**config.mk**
```make
export PLATFORM = asap7
export DESIGN_NAME = uart_imem_loader
export DESIGN_NICKNAME = d
export VERILOG_FILES = /design/src/rtl/uart_imem_loader_pkg.sv /design/src/rtl/uart_imem_loader_watchdog.sv /design/src/rtl/uart_imem_loader.sv
export SDC_FILE = /design/constraint.sdc
export NUM_CORES = 1
export LEC_CHECK = 0
export BUFFER_PORTS_ARGS = -buffer_cell BUFx2_ASAP7_75t_R
export CAP_MARGIN = 20
export CORE_MARGIN = 2
export CORE_UTILIZATION = 50
export CORNER = WC
export DETAILED_ROUTE_END_ITERATION = 10
export HOLD_SLACK_MARGIN = 15.0
export PLACE_DENSITY = 0.84
export SETUP_SLACK_MARGIN = 15.0
export SYNTH_ARGS = -nofsm -noshare
export SYNTH_HDL_FRONTEND = slang
export SYNTH_SLANG_ARGS = --single-unit
```
**constraint.sdc**
```tcl
# times in ps, capacitances in fF
create_clock -name clk_100MHz -period 880 [get_ports clk_100MHz]
set_input_delay 176 -clock clk_100MHz [delete_from_list [all_inputs] [get_ports clk_100MHz]]
set_output_delay 176 -clock clk_100MHz [all_outputs]
set_load 0.5 [all_outputs]
```
**src/rtl/uart_imem_loader_pkg.sv**
```systemverilog
// Shared definitions for the UART instruction-memory loader.
//   - load_state_e : loader FSM state encoding
//   - MAGIC_DEFAULT: header tag expected in bits [31:16] of the header word
//   - header field positions and small helpers to split a header word
package uart_imem_loader_pkg;

  typedef enum logic [1:0] {
    IDLE  = 2'd0,
    LOAD  = 2'd1,
    DONE  = 2'd2,
    ERROR = 2'd3
  } load_state_e;

  localparam logic [15:0] MAGIC_DEFAULT = 16'hA5A5;

  localparam int unsigned HDR_MAGIC_MSB = 31;
  localparam int unsigned HDR_MAGIC_LSB = 16;
  localparam int unsigned HDR_COUNT_MSB = 15;
  localparam int unsigned HDR_COUNT_LSB = 0;

  function automatic logic [15:0] header_magic(input logic [31:0] word);
    return word[HDR_MAGIC_MSB:HDR_MAGIC_LSB];
  endfunction

  function automatic logic [15:0] header_count(input logic [31:0] word);
    return word[HDR_COUNT_MSB:HDR_COUNT_LSB];
  endfunction

endpackage

```
**src/rtl/uart_imem_loader_watchdog.sv**
```systemverilog
// Inter-word watchdog for the loader.
// Counts cycles while enabled and not cleared; flags expiry once the count
// reaches TIMEOUT_CYCLES-1 in a cycle where clear is low.
// Ports:
//   clk_100MHz - system clock
//   rst        - synchronous, active-high reset
//   clear      - restart the count from zero (a word arrived, or not loading)
//   enable     - count only while high
//   expired    - one-cycle pulse when the limit is reached without a clear
module loader_watchdog #(
  parameter int unsigned TIMEOUT_CYCLES = 1000000
) (
  input  logic clk_100MHz,
  input  logic rst,
  input  logic clear,
  input  logic enable,
  output logic expired
);

  localparam int unsigned CNT_W = (TIMEOUT_CYCLES > 2) ? $clog2(TIMEOUT_CYCLES) : 1;
  localparam logic [CNT_W-1:0] LIMIT = CNT_W'(TIMEOUT_CYCLES - 1);
  localparam logic [CNT_W-1:0] CNT_ONE = CNT_W'(1);

  logic [CNT_W-1:0] cnt_q, cnt_d;
  logic             hit;

  assign hit = (cnt_q == LIMIT);

  // Expiry is combinational so the FSM can leave LOAD on the very edge that
  // would otherwise have advanced the count past the limit. A simultaneous
  // clear (an arriving word) suppresses it.
  assign expired = enable & ~clear & hit;

  always_comb begin
    // NOTE: every always_comb output gets a default first so no path leaves
    // it unassigned, which would infer a latch.
    cnt_d = cnt_q;
    if (!enable || clear || hit) begin
      cnt_d = '0;
    end else begin
      cnt_d = cnt_q + CNT_ONE;
    end
  end

  always_ff @(posedge clk_100MHz) begin
    // NOTE: state is updated with non-blocking assignments so every flop
    // samples the pre-edge values, independent of statement order.
    if (rst) begin
      cnt_q <= '0;
    end else begin
      cnt_q <= cnt_d;
    end
  end

endmodule

```
**src/rtl/uart_imem_loader.sv**
```systemverilog
// UART instruction-memory loader.
// Watches assembled 32-bit words from the UART receive path. A header word
// (MAGIC in [31:16], count N in [15:0]) starts a load of N payload words into
// instruction memory at consecutive word addresses from 0. The CPU is held in
// reset until the final word has been written. Bad counts and inter-word
// silence longer than TIMEOUT_CYCLES are reported as errors.
// Ports:
//   clk_100MHz   - system clock
//   rst          - synchronous, active-high reset
//   word_in      - assembled word from the receive buffer
//   word_valid   - word-ready flag; only its rising edges are acted on
//   imem_we      - instruction memory write strobe, one cycle per word
//   imem_addr    - word address of the write
//   imem_wdata   - write data
//   cpu_rst      - CPU reset, high until a load has completed
//   load_done    - load completed
//   load_err     - load aborted (count too large or timeout)
//   words_loaded - payload words written in the current/last load
module uart_imem_loader
  import uart_imem_loader_pkg::*;
#(
  parameter int unsigned ADDR_W         = 8,
  parameter int unsigned TIMEOUT_CYCLES = 1000000,
  parameter logic [15:0] MAGIC          = MAGIC_DEFAULT
) (
  input  logic              clk_100MHz,
  input  logic              rst,
  input  logic [31:0]       word_in,
  input  logic              word_valid,
  output logic              imem_we,
  output logic [ADDR_W-1:0] imem_addr,
  output logic [31:0]       imem_wdata,
  output logic              cpu_rst,
  output logic              load_done,
  output logic              load_err,
  output logic [ADDR_W:0]   words_loaded
);

  localparam int unsigned      PTR_W    = ADDR_W + 1;
  localparam logic [31:0]      CAPACITY = 32'(1) << ADDR_W;
  localparam logic [PTR_W-1:0] PTR_ONE  = PTR_W'(1);

  load_state_e       state_q, state_d;
  logic              valid_q;
  logic [PTR_W-1:0]  wr_ptr_q, wr_ptr_d;
  logic [PTR_W-1:0]  remaining_q, remaining_d;
  logic              imem_we_q, imem_we_d;
  logic [ADDR_W-1:0] imem_addr_q, imem_addr_d;
  logic [31:0]       imem_wdata_q, imem_wdata_d;
  logic              cpu_rst_q, cpu_rst_d;
  logic              load_done_q, load_done_d;
  logic              load_err_q, load_err_d;

  logic        rise;
  logic        hdr_ok;
  logic [15:0] hdr_count;
  logic        hdr_too_big;
  logic        restart;
  logic        in_load;
  logic        wd_clear;
  logic        wd_expired;

  // A level already high when reset releases must not count as a new word,
  // which is why valid_q resets to 1.
  assign rise        = word_valid & ~valid_q;
  assign hdr_ok      = (header_magic(word_in) == MAGIC);
  assign hdr_count   = header_count(word_in);
  assign hdr_too_big = ({16'd0, hdr_count} > CAPACITY);
  assign in_load     = (state_q == LOAD);
  // Any valid header outside LOAD restarts the loader, even from DONE/ERROR.
  assign restart     = rise & hdr_ok & ~in_load;
  assign wd_clear    = rise | ~in_load;

  loader_watchdog #(
    .TIMEOUT_CYCLES(TIMEOUT_CYCLES)
  ) u_watchdog (
    .clk_100MHz(clk_100MHz),
    .rst       (rst),
    .clear     (wd_clear),
    .enable    (in_load),
    .expired   (wd_expired)
  );

  always_comb begin
    state_d      = state_q;
    wr_ptr_d     = wr_ptr_q;
    remaining_d  = remaining_q;
    imem_we_d    = 1'b0;
    imem_addr_d  = imem_addr_q;
    imem_wdata_d = imem_wdata_q;

    if (in_load) begin
      // Inside a load every word is payload, even one that looks like a header.
      if (rise) begin
        imem_we_d    = 1'b1;
        imem_addr_d  = wr_ptr_q[ADDR_W-1:0];
        imem_wdata_d = word_in;
        wr_ptr_d     = wr_ptr_q + PTR_ONE;
        remaining_d  = remaining_q - PTR_ONE;
        if (remaining_q == PTR_ONE) begin
          state_d = DONE;
        end
      end else if (wd_expired) begin
        state_d = ERROR;
      end
    end else if (restart) begin
      wr_ptr_d    = '0;
      remaining_d = '0;
      if (hdr_count == 16'd0) begin
        state_d = DONE;
      end else if (hdr_too_big) begin
        state_d = ERROR;
      end else begin
        state_d     = LOAD;
        remaining_d = PTR_W'(hdr_count);
      end
    end

    // Release the CPU only once DONE has been held across an edge, so the
    // release lands one cycle after the final write strobe. A restart
    // re-asserts reset immediately.
    load_done_d = (state_q == DONE) && (state_d == DONE) && !restart;
    cpu_rst_d   = ~load_done_d;
    load_err_d  = (state_d == ERROR);
  end

  always_ff @(posedge clk_100MHz) begin
    if (rst) begin
      state_q      <= IDLE;
      valid_q      <= 1'b1;
      wr_ptr_q     <= '0;
      remaining_q  <= '0;
      imem_we_q    <= 1'b0;
      imem_addr_q  <= '0;
      imem_wdata_q <= '0;
      cpu_rst_q    <= 1'b1;
      load_done_q  <= 1'b0;
      load_err_q   <= 1'b0;
    end else begin
      state_q      <= state_d;
      valid_q      <= word_valid;
      wr_ptr_q     <= wr_ptr_d;
      remaining_q  <= remaining_d;
      imem_we_q    <= imem_we_d;
      imem_addr_q  <= imem_addr_d;
      imem_wdata_q <= imem_wdata_d;
      cpu_rst_q    <= cpu_rst_d;
      load_done_q  <= load_done_d;
      load_err_q   <= load_err_d;
    end
  end

  assign imem_we      = imem_we_q;
  assign imem_addr    = imem_addr_q;
  assign imem_wdata   = imem_wdata_q;
  assign cpu_rst      = cpu_rst_q;
  assign load_done    = load_done_q;
  assign load_err     = load_err_q;
  // The write pointer counts payload words written since the last header.
  assign words_loaded = wr_ptr_q;

endmodule

```
======== After elaboration in Yosys (flattened, before gate mapping) ========
Index checks and enable logic that the tools add are counted.
operators by class
  $add $sub $neg .......................... 3
  magnitude comparators ................... 1
  eq/ne operators ......................... 8
  mux-type cells .......................... 16
  bitwise logic cells ..................... 10
  reductions and logical operators ........ 12
operator list
  kind                   number
  $mux 9                 8
  $add 20x1->20 const B  1
  $eq 20x20->1 const B   1
  $eq 16x16->1 const B   1
  $gt 16x9->1 const B    1
  $logic_not 16->1       1
  $mux 2                 7
  $add 9x1->9 const B    1
  $eq 9x1->1 const B     1
  $sub 9x1->9 const B    1
  $eq 2x2->1 const B     3
  $and 1x1->1            5
  $not 1->1              4
  $reduce_and 2->1       2
  $reduce_or 2->1        2
  $eq 2x1->1 const B     1
  $logic_and 1x1->1      2
  $logic_not 1->1        2
  $logic_or 1x1->1       2
  $ne 2x2->1 const B     1
  $reduce_bool 2->1      1
  $mux 1                 1
  $or 1x1->1             1
word-level totals
  register bits ........................... 85
  word-level logic and storage cells ...... 61

======== Longest topological paths before layout ========
Gate-level depths: netlist of run 1.
  word-level depth ........................ 13
  mapped depth ............................ 7
  depth with buffers taken out ............ 6

======== Modules after synthesis ========
A second synthesis of run 1 with hierarchy kept.
second synthesis, totals
  cell total of the unflattened synthesis .. 516
  area, all modules ....................... 62.432 µm²
modules (own cells, without submodules)
  module            times used  cells each  area an instance (µm²)
  uart_imem_loader  1           411         48.143
  loader_watchdog   1           105         14.288

======== Worst setup path before layout of run 1 ========
OpenSTA, ideal clock, no wires.
  kind .................................... input to register
  from .................................... input port word_valid
  to ...................................... register remaining_q[3]
  arrival time ............................ 513.9 ps
  required time ........................... 871.5 ps
  slack ................................... 357.6 ps
  stages .................................. 7
  cell sequence ........................... NAND2x1 > OR5x1 > NOR2x1 > AOI21x1 > OR3x1 > OA211x2 > BUFx2
between the ends
  cells in the longest elaborated chain, start to end .. 5
  elaborated cells on any way between the ends .. 6
  those cells by class .................... eq/ne: 1; bitwise: 3; reduce/logical: 2
ends and longest elaborated chain
  element                                line                     RTL
  from (decl)                            uart_imem_loader.sv:29   input logic word_valid,
  $and 1x1->1 (*)                        uart_imem_loader.sv:65   assign rise = word_valid & ~valid_q;
  $and 1x1->1 (2 in a row)               uart_imem_loader.sv:71   assign restart = rise & hdr_ok & ~in_load;
  $reduce_bool 2->1 (no source line)     n/a
  $reduce_and 2->1 (no source line) (*)  n/a
  to (signal assigned)                   uart_imem_loader.sv:143  remaining_q <= remaining_d;
  to (decl)                              uart_imem_loader.sv:46   logic [PTR_W-1:0] remaining_q, remaining_d;
Mark *: on every way between the ends. The rest lies on a longest branch, timed or not.
A chain may end at the register's enable or synchronous reset.

======== Final worst setup path of run 1 ========
  from .................................... register u_watchdog.cnt_q[0]
  to ...................................... register u_watchdog.cnt_q[17]
between the ends
  cells in the longest elaborated chain, start to end .. 3
  elaborated cells on any way between the ends .. 4
  those cells by class .................... add/sub: 1; eq/ne: 1; reduce/logical: 2
ends and longest elaborated chain
  element                                                                line                             RTL
  from (decl)                                                            uart_imem_loader_watchdog.sv:24  logic [CNT_W-1:0] cnt_q, cnt_d;
  from (signal assigned)                                                 uart_imem_loader_watchdog.sv:51  cnt_q <= cnt_d;
  parallel branches: the longest is 3 deep, another holds $add 20x1->20  n/a
Several ways; the timed one is not identified.

==> results of run 1 <==
[through the flow]
| stage | std cells | hold WS [ps] | setup slack [ps] |
|---|---|---|---|
| 6_report | 615 | 95.17 | 356.7 |
| 5_1_grt | 615 | 99.70 | 342.3 |
| 4_1_cts | 615 | 95.04 | 358.5 |
| 3_5_place_dp | 599 | 94.35 | 282.4 |
| 3_3_place_gp | 599 | 93.65 | 293.5 |
| 2_1_floorplan | 492 | 88.32 | 357.6 |
[routing by layer]
metal,part of all wire,vias up
M2,0.38,2134
M5,0.060,0
M4,0.10,76
M3,0.46,232
M1,-,1671
M6,0,0
M7,0,-
[placed cells by master (no fill, tap or decap), types with 8 or more instances in the layout]
master / count
BUFx2: 91
DFFHQNx1: 85
INVx1: 76
NAND2x1: 59
OA211x2: 45
AND3x1: 27
OR3x1: 17
OR2x2: 17
AND2x2: 13
NOR2x1: 12
AND4x1: 11
AO21x1: 11
OAI21x1: 9
OA21x2: 9
BUFx4: 9
OR4x1: 8
AOI21x1: 8
[layout make-up]
cell class / instances / area share
clock inverters: 2 / 0.002665
clock buffers: 14 / 0.02287
flip-flops and latches: 85 / 0.3775
inverters: 77 / 0.05152
repair buffers: 90 / 0.1002
well taps: 78 / 0.03464
multi-input cells: 269 / 0.4106
[kinds of logic after synthesis]
logic type                count (synthesis)  synth area share
DFF                                      85            0.4162
and+or+nand+nor                         172            0.2619
AOI/OAI and AO/OA                        90            0.1718
xor gates and xnor gates                  7           0.01885
buffers and inverters                   138            0.1312
[worst min path at each step]
stage                endpoint  slack (ps)  depth (start not counted)
2_1_floorplan  remaining_q[2]          88                          1
3_3_place_gp   remaining_q[2]          94                          1
3_5_place_dp   remaining_q[2]          94                          1
4_1_cts        remaining_q[2]          95                          1
5_1_grt        remaining_q[2]         100                          1
6_report       remaining_q[2]          95                          1
[critical path: stages, from the launching register on]
cell      delay (ps)
DFFHQNx1         108
OR5x1             90
OR5x1             99
OR4x1             81
OR2x2             50
XOR2x2            51
AND2x2            28
[power by group through the flow]
stage	logic (mW)	registers, mW	clock network, mW
CTS	0.00571	0.0897	0.0541
floorplan	0.00287	0.0935	0
detailed placement	0.00570	0.0935	0
global placement	0.00564	0.0935	0
finish	0.00572	0.0897	0.0532
global route	0.00595	0.0896	0.0570
[state kept, by name, indices dropped and copies added (netlist names)]
register	flops
cpu_rst	1
remaining_q	9
imem_wdata	32
imem_addr	8
imem_we	1
u_watchdog.cnt_q	20
words_loaded	9
load_done	1
state_q	2
load_err	1
valid_q	1
==> results.py, run 1 <==
metrics = {
    "run_status": {
        "outcome": "finished, final reports clean",
    },
    "sta": {
        "finalSetupViolations": 0,
        "tns_ps": 0,
        "fin_crit_sh": 0.5947,
        "hold_violations": 0,
        "rsz0062_at_grt": "false",
        "relSlewSlack": 0.2743,
        "worstMarginPinSlew_ps": 232.2,
        "finClkSkew_ps": 6.652,
        "maxSlewViolCount": 0,
        "fmax_mhz": 1911,
        "fin_crit_ps": 523.3,
    },
    "pwr": {
        "p_clk_frac": 0.358,
        "power_frac_seq": 0.603,
        "switching_share": 0.2164,
        "ir_drop_mv": 1.440,
        "power.total_mw": 0.1487,
        "combPwrFrac": 0.038,
        "power_density_mw_per_mm2": 2265,
        "p_sw_mw": 0.03217,
        "p_leak_nw": 915.5,
        "p_int_mw": 0.1156,
    },
    "critical_path": {
        "worstPathArrival_ps": 601,
        "cp.required_ps": 958,
        "worstPathMaxFanout": 5,
        "reg2reg_from": "u_watchdog.cnt_q[0]",
        "crit_type": "flop to flop",
        "r2r_slack_ps": 357,
        "ff2ff_path_depth": 6,
        "reg2reg_to": "u_watchdog.cnt_q[17]",
        "crit_end": "u_watchdog.cnt_q[17]",
        "critPathLaunch": "u_watchdog.cnt_q[0]",
        "setup.worst_path.start_class": "flop",
        "end_kind": "flop",
    },
    "die": {
        "core_area_um2": 114.3,
        "fp.dieArea_um2": 222.4,
        "die-height_um": 14.91,
        "start_util": 0.5211,
        "die_w_um": 14.91,
        "core.rowCount": 39,
        "ioPinCount": 88,
    },
    "synth": {
        "netlist_instances": 492,
        "syn-cell-area_um2": 59.56,
        "synth.distinct_cells": 26,
        "yosys.area.top_type": "DFFHQNx1",
        "ys.flop_type": "DFFHQNx1",
        "ys_seq_elements": 85,
        "yosysMostFrequentCell": "DFFHQNx1",
        "yosysWarnings": 1,
        "synth.top_cell.area_share": 0.4162,
        "ys_top_cells_by_area": "DFFHQNx1, OA211x2, NAND2x1",
        "ys_seq_area_frac": 0.4162,
        "syn_nets": 527,
        "synth-async-reset-ratio": 0,
        "synthTopCellsByCount": "DFFHQNx1, INVx1, BUFx2",
        "avgSynthCellArea_um2": 0.1211,
    },
    "global_route": {
        "m2_usage": 0.1333,
        "grt_busiest_layer": "M2",
        "grt_pass1_wl_um": 1834,
        "grt_pass1_vias": 3811,
        "grtUsagem4": 0.02782,
        "grt_start_max_net_pins": 51,
        "grt_use_total": 0.06195,
        "gr-total-overflow": 0,
        "use_m3": 0.1137,
    },
    "detailed_routing": {
        "routed_wl_um": 1151,
        "wirelength_m2_um": 435,
        "drt_pass1_iterations": 4,
        "num_vias": 4113,
        "via_per_inst": 6.688,
        "drc": 0,
        "drtIter0Drc": 130,
        "ant_nets": 0,
        "wl_per_cell_um": 1.872,
        "m3_length_um": 528,
        "wl_m4_um": 117,
    },
    "clock_tree": {
        "clk_pin_slew_ps": 38,
        "clock_latency_ps": 93,
        "cts-resized-gates": 0,
        "postCtsHoldBufs": 0,
        "cts_buffers": 9,
        "cts.sinks": 85,
        "cts_max_level": 3,
        "root_buffer": "BUFx4",
        "cts_tree": "done",
        "cts_buffer_depth": 2,
        "postCtsSetupBuffers": 0,
    },
    "layout": {
        "final_area_um2": 65.65,
        "fillers": 571,
        "multi_input_area_um2": 26.96,
        "drive_gt1_frac": 0.3687,
        "final-seq-area_um2": 24.79,
        "nets": 567,
        "syn2layout_area_growth_pct": 10.23,
        "antennaDiodeCount": 0,
        "final_core_util": 0.5744,
    },
    "min_path": {
        "min_from": "remaining_q[2]",
        "hp-class": "flop to flop",
    },
    "placed_design": {
        "io_buffers": 87,
        "hpwl_um": 902.9,
        "place_area_um2": 63.98,
        "place_congestion": 0.5795,
    },
    "flow_run": {
        "drv_cap": 0,
    },
}
No activity file was read; power rests on OpenSTA's default activity.
==> run 2, diff against run 1 <==
--- a/config.mk
+++ b/config.mk
@@ -12,7 +12,7 @@
 export CORNER = WC
 export DETAILED_ROUTE_END_ITERATION = 10
 export HOLD_SLACK_MARGIN = 15.0
-export PLACE_DENSITY = 0.84
+export PLACE_DENSITY = 0.87
 export SETUP_SLACK_MARGIN = 15.0
 export SYNTH_ARGS = -nofsm -noshare
 export SYNTH_HDL_FRONTEND = slang
==> constraint.sdc (replaced) <==
# times in ps, capacitances in fF
create_clock -name clk_100MHz -period 465 [get_ports clk_100MHz]
set_input_delay 93 -clock clk_100MHz [delete_from_list [all_inputs] [get_ports clk_100MHz]]
set_output_delay 93 -clock clk_100MHz [all_outputs]
set_load 0.5 [all_outputs]
==> results.py, run 2 (same netlist as run 1, synthesis figures left out) <==
metrics = {
    "sta": {
        "fin_crit_ps": 460.6,
        "worst_slack_ps": 4.384,
        "hold_violations": 0,
        "finClkSkew_ps": 6.636,
        "maxSlewViolCount": 0,
        "relSlewSlack": 0.5552,
        "rsz0062_at_grt": "true",
        "fin_crit_sh": 0.9906,
        "finalSetupViolations": 0,
        "fmax_mhz": 2171,
        "worstMarginPinSlew_ps": 142.3,
    },
    "global_route": {
        "grt_use_total": 0.06464,
        "grt_pass1_wl_um": 1923,
        "grt_pass1_vias": 4047,
        "gr-total-overflow": 0,
        "grt_start_max_net_pins": 45,
    },
    "layout": {
        "multi_input_area_um2": 27.02,
        "syn2layout_area_growth_pct": 15.52,
        "final_area_um2": 68.80,
        "mostFrequentLayoutCell": "BUFx2",
        "final_cell_mix": "BUFx2, DFFHQNx1, INVx1, NAND2x1, OA211x2",
        "drive_gt1_frac": 0.3996,
        "largest_reg_flops": 32,
        "final-seq-area_um2": 24.79,
        "nets": 593,
        "antennaDiodeCount": 0,
        "fillers": 555,
    },
    "placed_design": {
        "hpwl_um": 946.4,
        "place_area_um2": 65.64,
        "io_buffers": 87,
        "dp_slack_ps": -2.664,
        "place_congestion": 0.5540,
    },
    "clock_tree": {
        "clk_pin_slew_ps": 39,
        "cts_tree": "done",
        "cts_buffers": 9,
        "cts.sinks": 85,
        "cts_max_level": 3,
        "clock_latency_ps": 94,
        "cts_buffer_depth": 2,
        "root_buffer": "BUFx4",
    },
    "die": {
        "core.rowCount": 39,
        "ioPinCount": 88,
        "start_util": 0.5211,
        "core_area_um2": 114.3,
        "die-height_um": 14.91,
        "fp.dieArea_um2": 222.4,
        "die_w_um": 14.91,
    },
    "pwr": {
        "p_sw_mw": 0.06471,
        "p_leak_nw": 988.3,
        "switching_share": 0.2037,
        "combPwrFrac": 0.033,
        "p_int_mw": 0.2519,
        "power_frac_seq": 0.533,
        "ir_drop_mv": 3.595,
        "p_clk_frac": 0.433,
        "power_density_mw_per_mm2": 4616,
    },
    "detailed_routing": {
        "via_per_inst": 6.643,
        "drt_pass1_iterations": 4,
        "ant_nets": 0,
        "wl_per_cell_um": 1.869,
        "routed_wl_um": 1198,
        "num_vias": 4258,
        "drc": 0,
        "drtIter0Drc": 123,
    },
    "critical_path": {
        "ff2ff_path_depth": 6,
        "worstPathMaxFanout": 4,
        "worstPathArrival_ps": 536,
        "cp.required_ps": 541,
        "crit_type": "flop to flop",
        "end_kind": "flop",
        "setup.worst_path.start_class": "flop",
    },
    "min_path": {
        "hold_depth": 2,
        "hp-class": "primary input to flop",
    },
    "run_status": {
        "outcome": "finished, final reports clean",
    },
    "flow_run": {
        "drv_cap": 0,
    },
}
[run 2: changes by cell type in the layout (fill, tap and decap cells not counted)]
cell	delta
INVx5	-1
INVx3	-1
NOR2x1	-1
BUFx3	-1
BUFx24	+2
BUFx4f	+1
NOR2x2	+1
BUFx6f	+3
BUFx2	+22
CKINVDCx5p33	+1
[run 2: cell type report]
type / instances / share of cell area
Sequential cell: 85 / 0.3602
Clock inverter: 1 / 0.004662
Multi-Input combinational cell: 269 / 0.3927
Clock buffer: 15 / 0.03412
Timing Repair Buffer: 116 / 0.1261
Inverter: 77 / 0.04916
Tap cell: 78 / 0.03306
[run 2: timing repair]
| action | in CTS | in global routing |
|---|---|---|
| hold buffers | 0 | 0 |
| setup buffers | 3 | 3 |
| resized for setup | 0 | 1 |
| setup endpoints to repair | 5 | 10 |
| pin swaps | 3 | 2 |
[run 2: worst paths after layout]
kind                            slack [ps]              endpoint           startpoint
worst min-delay path                    34            state_q[1]                  rst
worst max-delay path                     4  u_watchdog.cnt_q[17]  u_watchdog.cnt_q[0]
worst max register to register           4  u_watchdog.cnt_q[17]  u_watchdog.cnt_q[0]
worst min register to register          94       words_loaded[5]      words_loaded[5]
[run 2: worst max-delay path, cell delays in order (launching register included)]
cell	delay [ps]
DFFHQNx1	85
OR5x1	81
OR5x1	79
OR4x1	71
OR2x2	48
XOR2x2	51
AND2x2	28
[run 2: per-stage QoR]
step	hold WS [ps]	instances	utilization	TNS, ps	power, mW
2_1_floorplan	88.32	492	-	-97.35	0.1816
3_3_place_gp	92.27	619	0.5743	0	0.1871
3_5_place_dp	94.40	619	0.5743	-2.664	0.1873
4_1_cts	31.74	638	0.5996	0	0.3184
5_1_grt	28.89	641	0.6020	-8.084	0.3238
6_report	34.08	641	0.6020	0	0.3176
[run 2: routing by layer]
| layer | GRT usage | vias up | wire length [um] |
|---|---|---|---|
| M4 | 0.02625 | 65 | 115 |
| M1 | - | 1723 | - |
| M6 | 0 | 0 | 0 |
| M2 | 0.1302 | 2213 | 422 |
| M7 | 0 | - | 0 |
| M5 | 0.02488 | 2 | 61 |
| M3 | 0.1332 | 255 | 598 |
[run 2: power by group through the flow]
stage          Combinational (mW)  Sequential (mW)  Clock, mW
2_1_floorplan             0.00486            0.177          0
3_3_place_gp               0.0104            0.177          0
3_5_place_dp               0.0105            0.177          0
4_1_cts                    0.0106            0.169      0.138
5_1_grt                    0.0111            0.169      0.143
6_report                   0.0106            0.169      0.138
==> run 3, diff against run 2 <==
--- a/config.mk
+++ b/config.mk
@@ -16,4 +16,6 @@
 export SETUP_SLACK_MARGIN = 15.0
 export SYNTH_ARGS = -nofsm -noshare
 export SYNTH_HDL_FRONTEND = slang
+export SYNTH_HIERARCHICAL = 1
+export SYNTH_MINIMUM_KEEP_SIZE = 0
 export SYNTH_SLANG_ARGS = --single-unit
==> results.py, run 3 <==
metrics = {
    "sta": {
        "finalSetupViolations": 0,
        "fin_crit_sh": 0.9973,
        "hold_violations": 0,
        "rsz0062_at_grt": "true",
        "tns_ps": 0,
        "fin_crit_ps": 463.8,
        "fmax_mhz": 2156,
        "worstMarginPinSlew_ps": 139.2,
        "worst_slack_ps": 1.241,
        "relSlewSlack": 0.5649,
        "finClkSkew_ps": 6.904,
        "maxSlewViolCount": 0,
    },
    "min_path": {
        "hp-class": "primary input to flop",
    },
    "clock_tree": {
        "clock_latency_ps": 94,
        "cts_buffer_depth": 2,
        "postCtsSetupBuffers": 0,
        "cts_max_level": 3,
        "clk_pin_slew_ps": 40,
        "root_buffer": "BUFx4",
        "postCtsHoldBufs": 0,
        "cts.sinks": 85,
        "cts_buffers": 9,
        "cts_tree": "done",
    },
    "pwr": {
        "p_sw_mw": 0.07241,
        "p_int_mw": 0.2679,
        "power_frac_seq": 0.509,
        "p_clk_frac": 0.417,
        "power_density_mw_per_mm2": 4820,
        "combPwrFrac": 0.074,
        "p_leak_nw": 1046,
        "power.total_mw": 0.3414,
        "ir_drop_mv": 3.506,
        "switching_share": 0.2121,
    },
    "detailed_routing": {
        "via_per_inst": 6.800,
        "num_vias": 4495,
        "wl_per_cell_um": 1.896,
        "ant_nets": 0,
        "drt_pass1_iterations": 3,
        "drtIter0Drc": 128,
        "routed_wl_um": 1253,
        "drc": 0,
    },
    "placed_design": {
        "place_congestion": 0.5723,
        "hpwl_um": 970.2,
        "place_area_um2": 68.26,
        "io_buffers": 87,
        "dpl.cell_count": 645,
        "dp_slack_ps": -5.877,
    },
    "die": {
        "die_w_um": 15.17,
        "die-height_um": 15.17,
        "core.rowCount": 40,
        "core_area_um2": 119.6,
        "start_util": 0.5222,
        "fp.dieArea_um2": 230.3,
        "ioPinCount": 88,
    },
    "synth": {
        "ys.flop_type": "DFFHQNx1",
        "netlist_instances": 516,
        "syn-cell-area_um2": 62.43,
        "synthTopCellsByCount": "INVx1, DFFHQNx1, BUFx2",
        "yosysMostFrequentCell": "INVx1",
        "yosysWarnings": 33,
        "synth-async-reset-ratio": 0,
        "avgSynthCellArea_um2": 0.1210,
        "ys_seq_elements": 85,
        "ys_seq_area_frac": 0.3970,
        "syn_nets": 551,
        "yosys.area.top_type": "DFFHQNx1",
        "ys_top_cells_by_area": "DFFHQNx1, OA211x2, BUFx2",
        "synth.top_cell.area_share": 0.3970,
        "synth.distinct_cells": 35,
    },
    "global_route": {
        "grt_pass1_wl_um": 2004,
        "grt_pass1_vias": 4210,
        "gr-total-overflow": 0,
        "grt_start_max_net_pins": 28,
        "grt_use_total": 0.06569,
    },
    "critical_path": {
        "worstPathArrival_ps": 541,
        "critical_path.cell_chain": "OR5x2, OR5x1, OR4x2, INVx1, INVx1, OA22x2, OAI21x1, OA211x2",
        "worstPathMaxFanout": 2,
        "crit_type": "flop to flop",
        "setup.worst_path.start_class": "flop",
        "crit_path_frequent_cell": "INVx1",
        "slowest_stage": "OR5x2",
        "worst_path_dominant_cell_family": "simple AND/OR/NAND/NOR gates",
        "end_kind": "flop",
        "cpPeakStageDelay_ps": 91,
        "cp_num_buf_inv": 2,
        "cp.required_ps": 543,
    },
    "run_status": {
        "outcome": "finished, final reports clean",
    },
    "flow_run": {
        "drv_cap": 0,
    },
    "layout": {
        "drive_gt1_frac": 0.4630,
        "final_cell_mix": "BUFx2, INVx1, DFFHQNx1, OA211x2, OR2x2",
        "largest_reg_flops": 32,
        "final_cells": 661,
        "final_area_um2": 70.82,
        "syn2layout_area_growth_pct": 13.43,
        "nets": 611,
        "antennaDiodeCount": 0,
        "mostFrequentLayoutCell": "BUFx2",
    },
}
## run 3: repair_timing
item / CTS / global route
endpoints found under the setup margin: 2 / 2
gates resized for setup: 0 / 0
pin swaps: 0 / 0
hold endpoints to repair: 0 / 0
## run 3: path summary, 6_finish.rpt
check,startpoint,to,slack [ps],cells after the start
min reg2reg,imem_addr[0],imem_addr[0],87,1
max,u_watchdog/cnt_q[3],load_err,1,8
max reg2reg,u_watchdog/cnt_q[3],load_err,1,8
min,word_valid,valid_q,36,2
## run 3: final cells by class
cell class	instances	area, um^2
clock buffers	14	2.406
clock inverters	2	0.1458
fillers	575	48.74
inverters	91	3.995
multi-input cells	273	28.37
flip-flops and latches	85	24.79
well taps	80	2.333
repair buffers	116	8.777
## run 3: metrics by stage
stage	utilization	hold slack, ps
final	0.5923	35.82
after global routing	0.5923	29.93
after CTS	0.5923	33.26
after detailed placement	0.5710	87.49
after floorplan	-	82.62
after global placement	0.5710	87.11
## run 3: kinds of logic (layout without fill, tap and decap cells)
kind of cell	after synthesis	after routing	share of synthesized area
AO/OA/AOI/OAI	103	103	0.1901
XOR/XNOR	11	11	0.02849
buffers and inverters	158	223	0.1485
flip-flops	85	85	0.3970
AND/OR/NAND/NOR	159	159	0.2359
## run 3: power by group through the flow
stage | logic [mW] | registers, mW | clock network, mW
2_1_floorplan | 0.0171 | 0.181 | 0
3_3_place_gp | 0.0245 | 0.181 | 0
3_5_place_dp | 0.0249 | 0.181 | 0
4_1_cts | 0.0250 | 0.174 | 0.143
5_1_grt | 0.0264 | 0.174 | 0.149
6_report | 0.0252 | 0.174 | 0.142
## run 3: metal layers
layer / wire length [um] / global-route usage / up-vias
M4: 111 / 0.01709 / 64
M3: 602 / 0.1312 / 277
M1: - / - / 1790
M6: 0 / 0 / 0
M5: 63 / 0.02760 / 0
M2: 476 / 0.1441 / 2364
M7: 0 / 0 / -
